The PDK used here is IHP SG13G2 with a modified .lib file: the timing, capacitance and power values were changed, while the .lef, .gds and wire RC files are unchanged. All results below are for the modified .lib, and differ from what the original PDK gives.

### src/rtl/mem_unaligned_ctrl.sv
// Unaligned byte/half/word load-store engine in front of a word-wide synchronous RAM.
// Every access reads both candidate words; stores then write back one or two merged words.
//
// state | meaning
// IDLE  | ready for a request
// RD0   | first word address on the RAM
// RD1   | second word address on the RAM, first word returning
// CAP   | second word returning; build load result or merged store words
// WR0   | write merged first word
// WR1   | write merged second word (straddling stores only)
// RSP   | one-cycle response pulse
module mem_unaligned_ctrl #(
    parameter  int DATA_W = 32,
    parameter  int ADDR_W = 8,
    localparam int WB     = DATA_W / 8,
    localparam int OFF_W  = $clog2(WB),
    localparam int RAW    = ADDR_W - OFF_W
) (
    input  logic              clk_i,
    input  logic              rst_i,
    input  logic              req_valid_i,
    output logic              req_ready_o,
    input  logic              req_write_i,
    input  logic [1:0]        req_size_i,
    input  logic [ADDR_W-1:0] req_addr_i,
    input  logic [DATA_W-1:0] req_wdata_i,
    output logic              rsp_valid_o,
    output logic [DATA_W-1:0] rsp_rdata_o,
    output logic [RAW-1:0]    mem_addr_o,
    output logic              mem_we_o,
    output logic [DATA_W-1:0] mem_din_o,
    input  logic [DATA_W-1:0] mem_dout_i
);

    localparam int N_W = OFF_W + 1;
    localparam int SW  = N_W + 1;

    typedef enum logic [2:0] {
        S_IDLE, S_RD0, S_RD1, S_CAP, S_WR0, S_WR1, S_RSP
    } state_t;

    state_t              state_q, state_d;
    logic                wr_q, wr_d;
    logic [N_W-1:0]      n_q, n_d;
    logic [OFF_W-1:0]    off_q, off_d;
    logic [RAW-1:0]      w0_q, w0_d;
    logic [RAW-1:0]      w1_q, w1_d;
    logic                span_q, span_d;
    logic [DATA_W-1:0]   wdata_q, wdata_d;
    logic [DATA_W-1:0]   word0_q, word0_d;
    logic [DATA_W-1:0]   word1_q, word1_d;
    logic [DATA_W-1:0]   rsp_rdata_q, rsp_rdata_d;
    logic [RAW-1:0]      mem_addr_q, mem_addr_d;
    logic [DATA_W-1:0]   mem_din_q, mem_din_d;

    logic [N_W-1:0]      n_req;
    logic [OFF_W-1:0]    off_req;
    logic [RAW-1:0]      w0_req;
    logic                span_req;

    logic [31:0]         head_sh;
    logic [31:0]         tail_sh;
    logic [2*DATA_W-1:0] cat;
    logic [DATA_W-1:0]   wdata_left;
    logic [DATA_W-1:0]   mask_left;
    logic [2*DATA_W-1:0] ins;
    logic [2*DATA_W-1:0] mask;
    logic [2*DATA_W-1:0] merged;
    logic [DATA_W-1:0]   load_data;

    always_comb begin
        case (req_size_i)
            2'd0:    n_req = N_W'(1);
            2'd1:    n_req = N_W'(2);
            default: n_req = N_W'(WB);
        endcase
    end

    assign off_req  = req_addr_i[OFF_W-1:0];
    assign w0_req   = req_addr_i[ADDR_W-1:OFF_W];
    assign span_req = (SW'(off_req) + SW'(n_req)) > SW'(WB);

    // Both words viewed as one big-endian byte string; offset 0 is the MSB byte of word0.
    assign head_sh    = 32'(off_q) << 3;
    assign tail_sh    = (32'(WB) - 32'(n_q)) << 3;
    assign cat        = {word0_q, mem_dout_i};
    assign load_data  = DATA_W'((cat << head_sh) >> (32'(DATA_W) + tail_sh));
    assign wdata_left = wdata_q << tail_sh;
    assign mask_left  = {DATA_W{1'b1}} << tail_sh;
    assign ins        = {wdata_left, {DATA_W{1'b0}}} >> head_sh;
    assign mask       = {mask_left, {DATA_W{1'b0}}} >> head_sh;
    assign merged     = (cat & ~mask) | (ins & mask);

    always_comb begin
        state_d     = state_q;
        wr_d        = wr_q;
        n_d         = n_q;
        off_d       = off_q;
        w0_d        = w0_q;
        w1_d        = w1_q;
        span_d      = span_q;
        wdata_d     = wdata_q;
        word0_d     = word0_q;
        word1_d     = word1_q;
        rsp_rdata_d = rsp_rdata_q;
        mem_addr_d  = mem_addr_q;
        mem_din_d   = mem_din_q;
        case (state_q)
            S_IDLE: begin
                if (req_valid_i) begin
                    wr_d       = req_write_i;
                    n_d        = n_req;
                    off_d      = off_req;
                    w0_d       = w0_req;
                    w1_d       = w0_req + RAW'(1);
                    span_d     = span_req;
                    wdata_d    = req_wdata_i;
                    mem_addr_d = w0_req;
                    state_d    = S_RD0;
                end
            end
            S_RD0: begin
                mem_addr_d = w1_q;
                state_d    = S_RD1;
            end
            S_RD1: begin
                word0_d = mem_dout_i;
                state_d = S_CAP;
            end
            S_CAP: begin
                if (wr_q) begin
                    mem_din_d  = merged[2*DATA_W-1 -: DATA_W];
                    word1_d    = merged[DATA_W-1:0];
                    mem_addr_d = w0_q;
                    state_d    = S_WR0;
                end else begin
                    rsp_rdata_d = load_data;
                    state_d     = S_RSP;
                end
            end
            S_WR0: begin
                if (span_q) begin
                    mem_din_d  = word1_q;
                    mem_addr_d = w1_q;
                    state_d    = S_WR1;
                end else begin
                    state_d = S_RSP;
                end
            end
            S_WR1:   state_d = S_RSP;
            S_RSP:   state_d = S_IDLE;
            default: state_d = S_IDLE;
        endcase
    end

    always_ff @(posedge clk_i) begin
        if (rst_i) begin
            state_q     <= S_IDLE;
            wr_q        <= 1'b0;
            n_q         <= '0;
            off_q       <= '0;
            w0_q        <= '0;
            w1_q        <= '0;
            span_q      <= 1'b0;
            wdata_q     <= '0;
            word0_q     <= '0;
            word1_q     <= '0;
            rsp_rdata_q <= '0;
            mem_addr_q  <= '0;
            mem_din_q   <= '0;
        end else begin
            state_q     <= state_d;
            wr_q        <= wr_d;
            n_q         <= n_d;
            off_q       <= off_d;
            w0_q        <= w0_d;
            w1_q        <= w1_d;
            span_q      <= span_d;
            wdata_q     <= wdata_d;
            word0_q     <= word0_d;
            word1_q     <= word1_d;
            rsp_rdata_q <= rsp_rdata_d;
            mem_addr_q  <= mem_addr_d;
            mem_din_q   <= mem_din_d;
        end
    end

    assign req_ready_o = (state_q == S_IDLE);
    assign rsp_valid_o = (state_q == S_RSP);
    assign rsp_rdata_o = rsp_rdata_q;
    assign mem_addr_o  = mem_addr_q;
    assign mem_din_o   = mem_din_q;
    // Gated by reset so an abort on a write cycle never commits.
    assign mem_we_o    = ((state_q == S_WR0) || (state_q == S_WR1)) && !rst_i;

endmodule

### config.mk
export PLATFORM = ihp-sg13g2
export DESIGN_NAME = mem_unaligned_ctrl
export DESIGN_NICKNAME = d
export VERILOG_FILES = /design/src/rtl/mem_unaligned_ctrl.sv
export SDC_FILE = /design/constraint.sdc
export NUM_CORES = 1
export LEC_CHECK = 0
export ABC_AREA = 1
export BUFFER_PORTS_ARGS = -buffer_cell sg13g2_buf_4
export CAP_MARGIN = 20
export CELL_PAD_IN_SITES_DETAIL_PLACEMENT = 1
export CELL_PAD_IN_SITES_GLOBAL_PLACEMENT = 1
export CORE_MARGIN = 22
export CORE_UTILIZATION = 49
export CTS_CLUSTER_SIZE = 7
export DETAILED_ROUTE_END_ITERATION = 16
export LIB_FILES = /design/modified/sg13g2_stdcell_typ_1p20V_25C.lib
export PLACE_DENSITY_LB_ADDON = 0.12
export SYNTH_ARGS = -nofsm -noshare
export SYNTH_HDL_FRONTEND = slang
export SYNTH_SLANG_ARGS = --single-unit
### constraint.sdc
create_clock -name clk_i -period 1.7 [get_ports clk_i]
set_input_delay 0.17 -clock clk_i [delete_from_list [all_inputs] [get_ports clk_i]]
set_output_delay 0.17 -clock clk_i [all_outputs]
set_load 0.1 [all_outputs]
### ihp-sg13g2_excerpts/config.mk
# Some lines of ihp-sg13g2/config.mk
# A value set with ?= is a default, which the design's own settings replace.
export DONT_USE_CELLS += \
sg13g2_lgcp_1 \
sg13g2_sighold \
sg13g2_slgcp_1 \
sg13g2_dfrbp_2
export IO_PLACER_V ?= Metal2
export IO_PLACER_H ?= Metal3
export MIN_ROUTING_LAYER    ?= Metal2
export MAX_ROUTING_LAYER    ?= Metal5
### ihp-sg13g2_excerpts/tech.lef
# Some lines of ihp-sg13g2/lef/sg13g2_tech.lef
LAYER Metal2
  TYPE ROUTING ;
  DIRECTION VERTICAL ;
  PITCH 0.48 ;
  WIDTH 0.20 ;
END Metal2
LAYER Metal3
  TYPE ROUTING ;
  DIRECTION HORIZONTAL ;
  PITCH 0.42 ;
  WIDTH 0.20 ;
END Metal3
LAYER Metal4
  TYPE ROUTING ;
  DIRECTION VERTICAL ;
  PITCH 0.48 ;
  WIDTH 0.20 ;
END Metal4
LAYER Metal5
  TYPE ROUTING ;
  DIRECTION HORIZONTAL ;
  PITCH 0.42 ;
  WIDTH 0.20 ;
END Metal5
# Some lines of ihp-sg13g2/lef/sg13g2_stdcell.lef
SITE CoreSite
  CLASS CORE ;
  SIZE 0.48 BY 3.78 ;
END CoreSite
### ihp-sg13g2_excerpts/setRC.tcl
# Some lines of ihp-sg13g2/setRC.tcl
# kohm/um and pF/um, for estimates until the routed wires are extracted.
set_layer_rc -layer Metal2 -resistance 2.53519E-03 -capacitance 1.69121E-04
set_layer_rc -layer Metal3 -resistance 1.54329E-03 -capacitance 1.82832E-04
set_layer_rc -layer Metal4 -resistance 6.31424E-04 -capacitance 1.66454E-04
set_layer_rc -layer Metal5 -resistance 6.84051E-04 -capacitance 8.57431E-05
set_wire_rc -signal -resistance 2.07259E-03 -capacitance 1.73072E-04
set_wire_rc -clock -resistance 2.48603E-03 -capacitance 1.44812E-04
### ihp-sg13g2_excerpts/modified/cells.lib
/* Modified .lib (not the original IHP SG13G2 values) */
/* An excerpt, not the whole library; the values are the modified ones that the flow read. Cells:
   for some kinds of gate, the type with the most total area after synthesis of run 1. It also
   covers part of the worst setup path after synthesis of run 1. Delay tables are given for some
   arcs of that path, cut to the rows and columns near its slews and loads. Of an arc's conditions,
   only those that set its delay on the path are kept. The other tables are samples, cut to their
   first index points. Other cells, attributes and tables are omitted. */
/* /design/modified/sg13g2_stdcell_typ_1p20V_25C.lib (modified) */
library (sg13g2_stdcell_typ_1p20V_25C) {
  delay_model : table_lookup;
  capacitive_load_unit (1,pf);
  leakage_power_unit : "1pW";
  time_unit : "1ns";
  voltage_unit : "1V";
  input_threshold_pct_fall : 50;
  input_threshold_pct_rise : 50;
  nom_voltage : 1.2;
  output_threshold_pct_fall : 50;
  output_threshold_pct_rise : 50;
  slew_lower_threshold_pct_fall : 20;
  slew_lower_threshold_pct_rise : 20;
  slew_upper_threshold_pct_fall : 80;
  slew_upper_threshold_pct_rise : 80;
  power_lut_template (POWER_7x7ds1) {
    variable_1 : input_transition_time;
    variable_2 : total_output_net_capacitance;
  }
  lu_table_template (TIMING_DELAY_7x7ds1) {
    variable_1 : input_net_transition;
    variable_2 : total_output_net_capacitance;
  }
  power_lut_template (passive_POWER_7x1ds1) {
    variable_1 : input_transition_time;
  }
  cell (sg13g2_a21oi_1) {
    area : 9.072;
    cell_leakage_power : 75.5548;
    pin (Y) {
      direction : "output";
      function : "!((A1*A2)+B1)";
      max_capacitance : 0.3;
      timing () {
        related_pin : "B1";
        timing_sense : negative_unate;
        timing_type : combinational;
        when : "(A1 * !A2)";
        cell_fall (TIMING_DELAY_7x7ds1) {
          index_1 ("0.0186, 0.0966");
          index_2 ("0.001, 0.0234");
          values ( \
            "0.0215933, 0.0721225", \
            "0.042727, 0.116907" \
          );
        }
      }
    }
    pin (A1) {
      direction : "input";
      capacitance : 0.00349615;
      rise_capacitance : 0.00346367;
      fall_capacitance : 0.00352863;
    }
    pin (A2) {
      direction : "input";
      capacitance : 0.00353741;
      rise_capacitance : 0.00359115;
      fall_capacitance : 0.00348367;
    }
    pin (B1) {
      direction : "input";
      capacitance : 0.00333882;
      rise_capacitance : 0.00342061;
      fall_capacitance : 0.00325704;
    }
  }
  cell (sg13g2_and2_1) {
    area : 9.072;
    cell_leakage_power : 60.5484;
    pin (X) {
      direction : "output";
      function : "(A*B)";
      max_capacitance : 0.3;
      timing () {
        related_pin : "A";
        timing_sense : positive_unate;
        timing_type : combinational;
        cell_rise (TIMING_DELAY_7x7ds1) {
          index_1 ("0.0186, 0.0966, 0.174");
          index_2 ("0.001, 0.0234");
          values ( \
            "0.0377896, 0.0769967", \
            "0.0561377, 0.0958996", \
            "0.0681783, 0.108411" \
          );
        }
      }
    }
    pin (A) {
      direction : "input";
      capacitance : 0.00320363;
      rise_capacitance : 0.00320591;
      fall_capacitance : 0.00320133;
    }
    pin (B) {
      direction : "input";
      capacitance : 0.00319551;
      rise_capacitance : 0.00326277;
      fall_capacitance : 0.00312825;
    }
  }
  cell (sg13g2_buf_1) {
    area : 7.2576;
    cell_leakage_power : 61.7775;
    pin (X) {
      direction : "output";
      function : "A";
      max_capacitance : 0.3;
      timing () {
        related_pin : "A";
        timing_sense : positive_unate;
        timing_type : combinational;
        cell_fall (TIMING_DELAY_7x7ds1) {
          index_1 ("0.0186, 0.0966");
          index_2 ("0.001, 0.0234, 0.039, 0.0648");
          values ( \
            "0.0347809, 0.0712081, 0.0942308, 0.132111", \
            "0.0564177, 0.0938098, 0.116876, 0.154787" \
          );
        }
      }
    }
    pin (A) {
      direction : "input";
      capacitance : 0.00285187;
      rise_capacitance : 0.00288884;
      fall_capacitance : 0.0028149;
    }
  }
  cell (sg13g2_dfrbpq_1) {
    area : 48.9888;
    cell_leakage_power : 204.206;
    pin (Q) {
      direction : "output";
      function : "IQ";
      max_capacitance : 0.3;
      timing () {
        related_pin : "CLK";
        timing_sense : non_unate;
        timing_type : rising_edge;
        cell_fall (TIMING_DELAY_7x7ds1) {
          index_1 ("0.0186, 0.0966");
          index_2 ("0.001, 0.0234");
          values ( \
            "0.149656, 0.202844", \
            "0.186137, 0.239447" \
          );
        }
      }
    }
    pin (CLK) {
      direction : "input";
      capacitance : 0.00382216;
      rise_capacitance : 0.0040977;
      fall_capacitance : 0.00350069;
      internal_power () {
        rise_power (passive_POWER_7x1ds1) {
          index_1 ("0.0186, 0.0966, 0.174");
          values ( \
            "0.0079537, 0.00767556, 0.00769457" \
          );
        }
      }
    }
    pin (D) {
      direction : "input";
      capacitance : 0.00195908;
      rise_capacitance : 0.00194515;
      fall_capacitance : 0.00197301;
    }
    pin (RESET_B) {
      direction : "input";
      capacitance : 0.00701959;
      rise_capacitance : 0.00703329;
      fall_capacitance : 0.00700816;
    }
    ff (IQ,IQN) {
      clear : "RESET_B'";
      clocked_on : "CLK";
      next_state : "D";
    }
  }
  cell (sg13g2_inv_1) {
    area : 5.4432;
    cell_leakage_power : 23.3112;
    pin (Y) {
      direction : "output";
      function : "!(A)";
      max_capacitance : 0.3;
      timing () {
        related_pin : "A";
        timing_sense : negative_unate;
        timing_type : combinational;
        cell_fall (TIMING_DELAY_7x7ds1) {
          index_1 ("0.0186, 0.0966");
          index_2 ("0.001, 0.0234");
          values ( \
            "0.0111349, 0.040403", \
            "0.0222232, 0.065996" \
          );
        }
      }
    }
    pin (A) {
      direction : "input";
      capacitance : 0.0042725;
      rise_capacitance : 0.00434961;
      fall_capacitance : 0.00419541;
    }
  }
  cell (sg13g2_nand2_1) {
    area : 7.2576;
    cell_leakage_power : 30.8733;
    pin (Y) {
      direction : "output";
      function : "!(A*B)";
      max_capacitance : 0.3;
      timing () {
        related_pin : "A";
        timing_sense : negative_unate;
        timing_type : combinational;
        cell_fall (TIMING_DELAY_7x7ds1) {
          index_1 ("0.6408, 1.263");
          index_2 ("0.001, 0.0234");
          values ( \
            "0.0736018, 0.231013", \
            "0.0971883, 0.31168" \
          );
        }
      }
      internal_power () {
        related_pin : "B";
        rise_power (POWER_7x7ds1) {
          index_1 ("0.0186, 0.0966, 0.174");
          index_2 ("0.001, 0.0234, 0.039");
          values ( \
            "0.0015537, 0.00167122, 0.00165156", \
            "0.00143219, 0.00156279, 0.00156693", \
            "0.00152486, 0.00151367, 0.00154323" \
          );
        }
      }
    }
    pin (A) {
      direction : "input";
      capacitance : 0.0043289;
      rise_capacitance : 0.00439146;
      fall_capacitance : 0.00426633;
    }
    pin (B) {
      direction : "input";
      capacitance : 0.00446718;
      rise_capacitance : 0.00464405;
      fall_capacitance : 0.0042903;
    }
  }
  cell (sg13g2_nor2_1) {
    area : 7.2576;
    cell_leakage_power : 42.291;
    pin (Y) {
      direction : "output";
      function : "!(A+B)";
      max_capacitance : 0.3;
      timing () {
        related_pin : "B";
        timing_sense : negative_unate;
        timing_type : combinational;
        cell_rise (TIMING_DELAY_7x7ds1) {
          index_1 ("0.0186, 0.0966");
          index_2 ("0.108, 0.18, 0.3");
          values ( \
            "0.464651, 0.758095, 1.24744", \
            "0.49049, 0.784273, 1.27375" \
          );
        }
      }
    }
    pin (A) {
      direction : "input";
      capacitance : 0.00425695;
      rise_capacitance : 0.00421705;
      fall_capacitance : 0.00429685;
    }
    pin (B) {
      direction : "input";
      capacitance : 0.00408668;
      rise_capacitance : 0.00418988;
      fall_capacitance : 0.00398348;
    }
  }
  cell (sg13g2_o21ai_1) {
    area : 9.072;
    cell_leakage_power : 62.0536;
    pin (Y) {
      direction : "output";
      function : "!((A1+A2)*B1)";
      max_capacitance : 0.3;
      timing () {
        related_pin : "A2";
        timing_sense : negative_unate;
        timing_type : combinational;
        cell_rise (TIMING_DELAY_7x7ds1) {
          index_1 ("0.0186, 0.0966");
          index_2 ("0.001, 0.0234");
          values ( \
            "0.0391841, 0.144964", \
            "0.0588913, 0.168835" \
          );
        }
      }
      internal_power () {
        related_pin : "B1";
        rise_power (POWER_7x7ds1) {
          index_1 ("0.0186, 0.0966, 0.174");
          index_2 ("0.001, 0.0234");
          values ( \
            "0.00184697, 0.00240706", \
            "0.00167971, 0.00214965", \
            "0.00184142, 0.00199189" \
          );
        }
      }
    }
    pin (A1) {
      direction : "input";
      capacitance : 0.00451788;
      rise_capacitance : 0.004642;
      fall_capacitance : 0.00439375;
    }
    pin (A2) {
      direction : "input";
      capacitance : 0.0044764;
      rise_capacitance : 0.0047269;
      fall_capacitance : 0.0042259;
    }
    pin (B1) {
      direction : "input";
      capacitance : 0.0043009;
      rise_capacitance : 0.00442149;
      fall_capacitance : 0.00418032;
    }
  }
  cell (sg13g2_or2_1) {
    area : 9.072;
    cell_leakage_power : 52.8517;
    pin (X) {
      direction : "output";
      function : "(A+B)";
      max_capacitance : 0.3;
      timing () {
        related_pin : "A";
        timing_sense : positive_unate;
        timing_type : combinational;
        cell_rise (TIMING_DELAY_7x7ds1) {
          index_1 ("0.0186, 0.0966, 0.174");
          index_2 ("0.001, 0.0234, 0.039");
          values ( \
            "0.0512937, 0.11133, 0.150854", \
            "0.0851127, 0.145625, 0.185198", \
            "0.106922, 0.168226, 0.207761" \
          );
        }
      }
    }
    pin (A) {
      direction : "input";
      capacitance : 0.00251812;
      rise_capacitance : 0.00250849;
      fall_capacitance : 0.00252775;
    }
    pin (B) {
      direction : "input";
      capacitance : 0.00234306;
      rise_capacitance : 0.00239594;
      fall_capacitance : 0.00229018;
    }
  }
  cell (sg13g2_tiehi) {
    area : 7.2576;
    cell_leakage_power : 42.9689;
    pin (L_HI) {
      direction : "output";
      function : "1";
    }
  }
  cell (sg13g2_xnor2_1) {
    area : 14.5152;
    cell_leakage_power : 148.023;
    pin (Y) {
      direction : "output";
      function : "!(A^B)";
      max_capacitance : 0.3;
      timing () {
        related_pin : "A";
        timing_sense : non_unate;
        timing_type : combinational;
        cell_rise (TIMING_DELAY_7x7ds1) {
          index_1 ("0.0186, 0.0966");
          index_2 ("0.001, 0.0234");
          values ( \
            "0.0304618, 0.104392", \
            "0.0458852, 0.122406" \
          );
        }
      }
    }
    pin (A) {
      direction : "input";
      capacitance : 0.00747698;
      rise_capacitance : 0.00752112;
      fall_capacitance : 0.00743284;
    }
    pin (B) {
      direction : "input";
      capacitance : 0.00676745;
      rise_capacitance : 0.00679578;
      fall_capacitance : 0.00673912;
    }
  }
}
(results with the modified .lib)
* Cells and area after synthesis of run 1, for the excerpt's cell types *
instances and area
  library cell      number  area (µm²)
  dfrbpq_1          188     9209.9
  nand2_1           585     4245.7
  o21ai_1           244     2213.6
  a21oi_1           181     1642.0
  nor2_1            114     827.4
  and2_1            87      789.3
  buf_1             93      675.0
  inv_1             112     609.6
  xnor2_1           4       58.1
  or2_1             1       9.1
  tiehi             1       7.3
  other types (19)  336     3408.7
  all cells         1946    23695.5

* Cell delays on the worst setup path before layout of run 1 *
OpenSTA, ideal clock, no wires.

start of the path
  kind = reg-to-reg
  launch clock arrival = 0.0000 ns

arcs
  library cell  timing arc  edges         input transition (ns)  output load (pF)  cell delay (ns)  arrival at the output (ns)
  dfrbpq_1      CLK -> Q    rise -> fall  0.0000                 0.0160            0.1766           0.1766
  nor2_1        A -> Y      fall -> rise  0.0558                 0.0044            0.0521           0.2286
  inv_1         A -> Y      rise -> fall  0.0421                 0.0114            0.0301           0.2587
  nor2_1        B -> Y      fall -> rise  0.0250                 0.1150            0.4952           0.7539
  nand2_1       A -> Y      rise -> fall  0.6691                 0.0028            0.0876           0.8415
  buf_1         A -> X      fall -> fall  0.0767                 0.0206            0.0834           0.9249
  buf_1         A -> X      fall -> fall  0.0477                 0.0321            0.0924           1.0174
  buf_1         A -> X      fall -> fall  0.0698                 0.0423            0.1139           1.1313
  o21ai_1       A2 -> Y     fall -> rise  0.0900                 0.0034            0.0691           1.2004
  a21oi_1       B1 -> Y     rise -> fall  0.0538                 0.0020            0.0338           1.2341

at the end point
  data arrival time = 1.2341 ns
  data required time = 1.5759 ns
  slack = 0.3418 ns

(results with the modified .lib)
==> flow_summary.yaml, run 1 <==
setup_path:
  regToRegSetupSlack_ns: 0.16
  reg2reg_depth: 11
  r2r-end: "mem_din_o[24]"
  worstSetupEndpointType: "flop"
  worstPathRequired_ns: 1.83
  critical_path_arrival_ns: 1.67
  critical_path.max_fanout: 8
  critical_path_class: "reg -> reg"
  r2r-start: "n_q[2]"
  startpoint_type: "flop"
timing:
  drv_slew: 0
  hold_viol_final: 0
  fin_ws_ns: 0.155
  fin_crit_sh: 0.909
  max_freq_mhz: 647
  relSlewSlack: 0.857
  drv_fanout: 1
  finalSetupTns_ns: 0
  skew_ns: 0.00804
  rsz0062_at_grt: "no"
  fin_hold_ws_ns: 0.0669
  worst_pin_slew_ns: 0.357
  period_needed_ns: 1.54
  report.final.setup_viol: 0
synth:
  ys_ff_latch: 188
  ys_warn_count: 1
  synth_ff_type: "dfrbpq_1"
  synth-xor-area-share: 0.00306
  ys_seq_area_frac: 0.389
  synth_mux_area_frac: 0
  yosys.area_share.simple: 0.349
  synth_area_per_cell_sq_um: 12.2
  synth_comb_area_leader: "simple AND/OR/NAND/NOR gates"
  ys_types: 30
  syn_inst: 1946
  synth_area_sq_um: 23700
  synth_compound_area_frac: 0.179
floorplanning:
  core-area_sq_um: 47300
  fp.dieW_um: 264
  taps: 0
  top_level_ports: 151
  rows: 57
  fp.dieH_um: 264
  start_util: 0.501
  dieArea_sq_um: 69600
cells_and_area:
  syn2layout_area_growth_pct: 22.7
  fin_cells: 2401
  finalNetCount: 2477
  fin_area_sq_um: 29100
  post-route-util: 0.615
  antenna_cells: 0
  fill_cells: 3599
  layout-drive-gt1-share: 0.0979
cts:
  cts.path.max_buffers: 3
  htreeDepth: 5
  clkTransAtPathRegs_ns: 0.02
  ctsHoldBuffers: 0
  cts_setup_buffers: 0
  clock_sinks: 188
  insertion_delay_ns: 0.26
  cts_root_buffer: "buf_8"
  tritoncts: "built"
  cts_made_buffers: 49
  cts_resized: 0
pwr:
  peakVddDrop_uv: 20800
  p_per_area_nw_per_um2: 462
  leakagePower_nw: 641
  power_mw: 13.4
grt:
  grt_pass1_wl_um: 115000
  grt_pass1_vias: 15100
  overflow: 0
  grt_max_degree: 17
  antenna_found_initial: 0
  grtUsageTotal: 0.147
placement:
  dp_hpwl_um: 63900
  place_ws_ns: 0.254
  io_buffer_count: 150
  dpl.cell_count: 2348
  placed_cell_area_sq_um: 27500
  routabilityCongestion: 0.587
route:
  vias: 15100
  highest_layer: "Metal5"
  routedLengthmetal2_um: 37700
  dr_wl_metal4_um: 5090
  wl_per_cell_um: 32.6
  avgViaCountPerCell: 6.29
  firstDrtPassIters: 7
  wl_metal3_um: 35400
  ant_nets: 0
  dr.first_iter.drc_count: 1295
  routed_wl_um: 78300
  drc: 0
job:
  max_cap_violations: 0
worst_hold_path:
  min_path_type: "in -> reg"
  hp-start: "req_wdata_i[4]"
  hold_end: "wdata_q[4]"
  min_path_cells: 3
run_status:
  outcome: "finished with violations"
  violations: "fanout limit"
## registers in the layout (all words and copies together) (netlist names), 2 cells and up
name	flops
word0_q	32
mem_addr_o	6
w0_q	6
word1_q	32
n_q	3
state_q	3
w1_q	6
wdata_q	32
off_q	2
rsp_rdata_o	32
mem_din_o	32
## cells in the mapped netlist (2+ instances only)
master | number | area (sq um)
a22oi_1 | 16 | 174
and2_1 | 87 | 789
a21oi_1 | 181 | 1640
nand2_2 | 7 | 76.2
nand2b_1 | 30 | 272
xnor2_1 | 4 | 58.1
nand2_1 | 585 | 4250
nor2b_1 | 13 | 118
inv_1 | 112 | 610
buf_1 | 93 | 675
o21ai_1 | 244 | 2210
buf_4 | 10 | 145
buf_8 | 4 | 94.3
nor3_1 | 14 | 127
inv_2 | 2 | 14.5
inv_4 | 2 | 21.8
nor2_2 | 8 | 87.1
buf_2 | 39 | 354
dfrbpq_1 | 188 | 9210
nor2_1 | 114 | 827
nor2b_2 | 3 | 38.1
nand3_1 | 146 | 1320
and3_1 | 25 | 318
a221oi_1 | 13 | 189
## metal layers
layer | up-vias | global-route usage
Metal1 | 7228 | -
Metal2 | 7205 | 0.358
Metal3 | 658 | 0.234
Metal4 | 20 | 0.00908
Metal5 | - | 0
## cells by family (layout without fill, tap and decap cells)
logic type                after synthesis  count (layout)
and+or+nand+nor                      1035            1035
AOI/OAI and AO/OA                     455             455
buffers and inverters                 262             530
DFF                                   188             188
xor gates and xnor gates                5               5
other                                   1             188
## cell usage in the layout (no fill, tap or decap), types with 7 or more instances in the layout
master	n
dfrbpq_1	188
nand3_1	146
nor2_1	114
buf_4	150
buf_1	199
and2_1	87
inv_1	116
nand2_1	585
nand2b_1	30
a21oi_1	181
nand2_2	7
buf_8	35
a22oi_1	16
nor2b_1	13
a221oi_1	13
and3_1	25
o21ai_1	244
buf_2	10
nor2_2	8
nor3_1	14
tiehi	188
buf_16	16
## where the power goes
part	switching (mW)	total [mW]	internal (mW)
sequential	0.336	5.07	4.74
combinational	3.28	4.29	1.01
clock	1.81	4.05	2.24
## worst max-delay path by stage
stage	startpoint	endpoint	slack (ns)	cells after the start
finish	n_q[2]	mem_din_o[24]	0.16	11
global route	n_q[2]	mem_din_o[24]	0.05	11
CTS	n_q[2]	mem_din_o[24]	0.21	11
detailed placement	n_q[0]	rsp_rdata_o[30]	0.25	13
global placement	n_q[0]	rsp_rdata_o[30]	0.29	13
floorplan	state_q[2]	off_q[0]	0.34	9
## area by class of cell
type	count	area, sq um	area share
Inverter	116	646	0.0222
Tie cell	188	1360	0.0469
Clock inverter	4	21.8	0.000749
Multi-Input combinational cell	1495	12600	0.432
Clock buffer	49	1500	0.0517
Timing Repair Buffer	361	3760	0.129
Sequential cell	188	9210	0.317
## critical path: stages (launching register included)
cell      delay, ns
dfrbpq_1       0.29
a21oi_1        0.34
buf_8          0.12
buf_1          0.09
nand2_1        0.05
o21ai_1        0.08
nand2_1        0.09
nand2_1        0.06
nand3_1        0.13
nand3_1        0.05
nand2_1        0.04
a21oi_1        0.08
No activity file was read; power rests on OpenSTA's default activity.
==> run 2: changes to the inputs <==
RECOVER_POWER = 100   (was default)
(results with the modified .lib)
==> run 2 against run 1 <==
The flow still finishes with violations (fanout limit). Cell count stayed put. Core utilization is 1.2 points lower. Sequential power hardly changed. Clock power hardly changed. Routed wire length is 0.18% higher. First-iteration DRC count is 3.6% higher. Total power is 0.39% lower. Critical path depth is 1 higher. Die area stayed put. Highest routed layer unchanged.
==> flow_summary.yaml, run 2 (synthesis results as in run 1) <==
run_status:
  outcome: "finished with violations"
  violations: "fanout limit"
grt:
  grtUsageTotal: 0.147
  overflow: 0
  metal2_usage: 0.358
  grt_max_degree: 17
  antenna_found_initial: 0
  gr-max-usage-layer: "Metal2"
  grt_pass1_vias: 15100
  grt_pass1_wl_um: 115000
  grtUsagemetal3: 0.234
  use_metal4: 0.00908
setup_path:
  critical_path.max_fanout: 8
  cp-startpoint: "n_q[0]"
  reg2reg_depth: 12
  slowest_stage: "dfrbpq_1"
  regToRegSetupSlack_ns: 0.14
  worstSetupEndpointType: "flop"
  path_cells: "buf_1, nand2_1, nand2_1, nand2_1, inv_4, buf_1, nand2_1, nand2_1, nand3_1, nand3_1, nand2_1, a21oi_1"
  worstPathRequired_ns: 1.83
  crit_family: "simple AND/OR/NAND/NOR gates"
  path_buf_inv: 3
  critical_path_arrival_ns: 1.68
  max_stage_delay_ns: 0.26
  r2r-end: "mem_din_o[24]"
  critical_path_class: "reg -> reg"
  r2r-start: "n_q[0]"
  startpoint_type: "flop"
  crit_top_cell: "nand2_1"
placement:
  routabilityCongestion: 0.587
  placed_cell_area_sq_um: 27500
  dp_hpwl_um: 63900
  io_buffer_count: 150
  place_ws_ns: 0.254
pwr:
  leakagePower_nw: 657
  pwr-share-comb: 0.318
  power_mw: 13.4
  netSwitchingPower_mw: 5.42
  cell_internal_pwr_mw: 7.94
  seq_power_share: 0.379
  swShare: 0.406
  p_per_area_nw_per_um2: 469
  pwr-share-clk: 0.303
  peakVddDrop_uv: 20900
route:
  wl_per_cell_um: 32.7
  routed_wl_um: 78500
  dr.first_iter.drc_count: 1342
  avgViaCountPerCell: 6.28
  firstDrtPassIters: 5
  ant_nets: 0
  vias: 15100
  drc: 0
worst_hold_path:
  min_path_type: "in -> reg"
  hp-start: "req_wdata_i[4]"
  hold_end: "wdata_q[4]"
  min_path_cells: 3
job:
  max_cap_violations: 0
timing:
  rsz0062_at_grt: "no"
  drv_fanout: 1
  period_needed_ns: 1.56
  fin_crit_sh: 0.915
  report.final.setup_viol: 0
  worst_pin_slew_ns: 0.353
  finalSetupTns_ns: 0
  relSlewSlack: 0.859
  skew_ns: 0.00534
  drv_slew: 0
  max_freq_mhz: 643
  hold_viol_final: 0
  fin_ws_ns: 0.144
cells_and_area:
  most-common-layout-cells: "nand2_1, buf_1, o21ai_1, dfrbpq_1, tiehi"
  fill_cells: 3640
  syn2layout_area_growth_pct: 20.4
  layout-drive-gt1-share: 0.0650
  mostFrequentLayoutCell: "nand2_1"
  fin_area_sq_um: 28500
  finalNetCount: 2477
  antenna_cells: 0
floorplanning:
  dieArea_sq_um: 69600
  top_level_ports: 151
  fp.dieW_um: 264
  taps: 0
  rows: 57
  fp.dieH_um: 264
  core-area_sq_um: 47300
  start_util: 0.501
cts:
  cts.path.max_buffers: 3
  cts_resized: 0
  tritoncts: "built"
  ctsHoldBuffers: 0
  cts_root_buffer: "buf_8"
  clkTransAtPathRegs_ns: 0.02
  insertion_delay_ns: 0.26
  cts_made_buffers: 49
  cts_setup_buffers: 0
  htreeDepth: 5
  clock_sinks: 188
[run 2: changes by cell type in the layout (fill, tap and decap cells not counted), moves of 3 or more]
cell	before	now
buf_1	199	273
buf_4	150	77
nand2_1	585	588
nand2_2	7	4
[run 2: worst max path at each step]
stage / to / depth (start not counted) / slack, ns
CTS: mem_din_o[24] / 11 / 0.21
global placement: rsp_rdata_o[30] / 13 / 0.29
detailed placement: rsp_rdata_o[30] / 13 / 0.25
finish: mem_din_o[24] / 12 / 0.14
global route: rsp_rdata_o[0] / 12 / 0.04
floorplan: off_q[0] / 9 / 0.34
[run 2: final cells by class]
class                      instances  area, sq um  share of cell area
clock buffer                      49         1500              0.0527
tie                              188         1360              0.0478
sequential                       188         9210               0.323
multi-input combinational       1495        12500               0.440
timing repair buffer             361         3230               0.113
inverter                         116          646              0.0226
clock inverter                     4         21.8            0.000763
[run 2: layer usage]
layer,wire [um],share of wire,vias up
Metal4,5130,0.065,30
Metal1,-,-,7221
Metal2,37700,0.48,7123
Metal5,276,0.0035,-
Metal3,35300,0.45,702
[run 2: power groups by stage]
stage | Combinational, mW | Clock (mW) | Sequential, mW
2_1_floorplan | 2.68 | 0 | 5.17
3_3_place_gp | 4.03 | 0 | 5.07
3_5_place_dp | 4.12 | 0 | 5.08
4_1_cts | 4.18 | 4.07 | 5.06
5_1_grt | 4.55 | 4.26 | 5.09
6_report | 4.25 | 4.05 | 5.07
[run 2: stage by stage]
stage | utilization | hold slack, ns | std cells
after detailed placement | 0.583 | 0.264 | 2348
final | 0.603 | 0.0701 | 2401
after global routing | 0.603 | 0.0423 | 2401
after CTS | 0.615 | 0.0440 | 2401
after floorplan | - | 0.251 | 2133
after global placement | 0.583 | 0.259 | 2348
[run 2: worst min-delay path, delay by kind of cell]
family / cells / cell delay [ns]
compound gates: 2 / 0.09
buf+inv: 1 / 0.04
==> run 3: changes to the inputs <==
GPL_TIMING_DRIVEN = 0   (was default)
(results with the modified .lib)
==> run 3 against run 2 <==
The run still ends with fanout limit unresolved. First-iteration DRC count up 31%. Register-to-register slack got worse by 0.13 ns. Setup slack worse by 0.13 ns. Flip-flop and latch count stayed put. Clock power rose by 2%. Hold slack worse by 0.0016 ns. Total power up 3.3%. Global-route usage is 2.2 points higher. Count of clock-buffer cells in the layout unchanged. Die area stayed put. Sequential share of layout area is 0.74 points lower. Clock skew is 0.013 ns higher. Critical path type unchanged. Highest routed layer unchanged.
==> flow_summary.yaml, run 3 (synthesis results as in run 1) <==
placement:
  dpl.cell_count: 2417
  io_buffer_count: 149
  dp_hpwl_um: 73800
  routabilityCongestion: 0.577
setup_path:
  cp-startpoint: "off_q[1]"
  worstSetupEndpointType: "flop"
  regToRegSetupSlack_ns: 0.02
  r2r-end: "word1_q[28]"
  critical_path.max_fanout: 8
  reg2reg_depth: 13
  worstPathRequired_ns: 1.85
  startpoint_type: "flop"
  r2r-start: "off_q[1]"
  critical_path_arrival_ns: 1.83
  critical_path_class: "reg -> reg"
pwr:
  peakVddDrop_uv: 25300
  pwr-share-clk: 0.299
  leakagePower_nw: 631
  pwr-share-comb: 0.337
  netSwitchingPower_mw: 5.77
  seq_power_share: 0.364
  p_per_area_nw_per_um2: 473
  swShare: 0.418
  cell_internal_pwr_mw: 8.04
  power_mw: 13.8
job:
  max_cap_violations: 0
timing:
  finalSetupTns_ns: 0
  fin_hold_ws_ns: 0.0685
  fin_crit_sh: 0.991
  drv_slew: 0
  hold_viol_final: 0
  relSlewSlack: 0.885
  max_freq_mhz: 594
  period_needed_ns: 1.68
  worst_pin_slew_ns: 0.288
  skew_ns: 0.0183
  drv_fanout: 1
  report.final.setup_viol: 0
floorplanning:
  rows: 57
  core-area_sq_um: 47300
  fp.dieW_um: 264
  dieArea_sq_um: 69600
  fp.dieH_um: 264
  top_level_ports: 151
  taps: 0
  start_util: 0.501
cells_and_area:
  antenna_cells: 0
  most-common-layout-cells: "nand2_1, buf_1, o21ai_1, dfrbpq_1, tiehi"
  mostFrequentLayoutCell: "nand2_1"
  finalNetCount: 2549
  post-route-util: 0.617
  syn2layout_area_growth_pct: 23.2
  fill_cells: 3593
  layout-drive-gt1-share: 0.0780
  fin_cells: 2473
route:
  wl_per_cell_um: 36.5
  vias: 16300
  drc: 0
  avgViaCountPerCell: 6.58
  routed_wl_um: 90300
  dr.first_iter.drc_count: 1753
  firstDrtPassIters: 5
  ant_nets: 0
grt:
  grt_pass1_vias: 16000
  grt_pass1_wl_um: 130000
  grtUsageTotal: 0.169
  antenna_found_initial: 0
  overflow: 0
  grt_max_degree: 17
cts:
  cts_made_buffers: 49
  cts_root_buffer: "buf_8"
  tritoncts: "built"
  insertion_delay_ns: 0.27
  htreeDepth: 5
  clock_sinks: 188
  cts.path.max_buffers: 3
  ctsHoldBuffers: 0
  clkTransAtPathRegs_ns: 0.03
worst_hold_path:
  min_path_type: "in -> reg"
  hp-start: "mem_dout_i[25]"
  min_path_cells: 3
  hold_end: "word1_q[25]"
run_status:
  outcome: "finished with violations"
  violations: "fanout limit"
## run 3: changes by cell type in the layout (fill, tap and decap cells not counted), sizes merged
cell	change
buf	+72
## run 3: layout make-up
type | instances | area [sq um] | area share
buffer | 146 | 1230 | 0.0421
clock buffer | 49 | 1500 | 0.0515
clock inverter | 4 | 21.8 | 0.000746
inverter | 116 | 646 | 0.0221
multi-input combinational | 1495 | 12500 | 0.430
sequential | 188 | 9210 | 0.316
tie | 188 | 1360 | 0.0468
timing repair buffer | 287 | 2670 | 0.0913
## run 3: stage by stage
| step | cell area [sq um] | setup slack [ns] |
|---|---|---|
| 3_5_place_dp | 28200 | -0.101 |
| 5_1_grt | 29200 | -0.00164 |
| 6_report | 29200 | 0.0158 |
| 4_1_cts | 29700 | 0.00322 |
| 2_1_floorplan | 25100 | 0.342 |
| 3_3_place_gp | 27200 | 0.403 |
## run 3: worst max path at each step
| stage | end | cells past startpoint | slack [ns] |
|---|---|---|---|
| floorplan | off_q[0] | 9 | 0.34 |
| global placement | rsp_rdata_o[6] | 14 | 0.40 |
| detailed placement | mem_din_o[8] | 17 | -0.10 |
| CTS | mem_din_o[18] | 17 | 0.003 |
| global route | mem_din_o[0] | 15 | -0.002 |
| finish | word1_q[28] | 13 | 0.02 |
## run 3: power by group through the flow
stage	Combinational (mW)	Clock [mW]	Sequential, mW
2_1_floorplan	2.68	0	5.17
3_3_place_gp	4.11	0	5.02
3_5_place_dp	4.44	0	5.04
4_1_cts	4.51	4.11	5.02
5_1_grt	4.93	4.31	5.05
6_report	4.66	4.13	5.02
## run 3: what timing repair did
| action | 4_1_cts | 5_1_grt |
|---|---|---|
| pin swaps | 1 | 2 |
| endpoints found under the setup margin | 24 | 37 |
| resized for setup | 3 | 11 |
| setup buffers | 1 | 2 |
## run 3: layer usage
metal | GRT usage | routed length (um) | up-vias
Metal1 | - | - | 7374
Metal2 | 0.398 | 39800 | 7669
Metal3 | 0.264 | 39700 | 1163
Metal4 | 0.0280 | 10000 | 66
Metal5 | 0.00198 | 825 | -
## run 3: worst max-delay path, stage by stage (launching register included)
cell	delay [ns]
dfrbpq_1	0.16
buf_1	0.06
buf_4	0.07
buf_2	0.11
buf_2	0.09
buf_1	0.14
buf_2	0.09
buf_2	0.10
buf_1	0.10
buf_1	0.17
buf_2	0.10
buf_1	0.16
nand3_1	0.12
a21oi_1	0.10
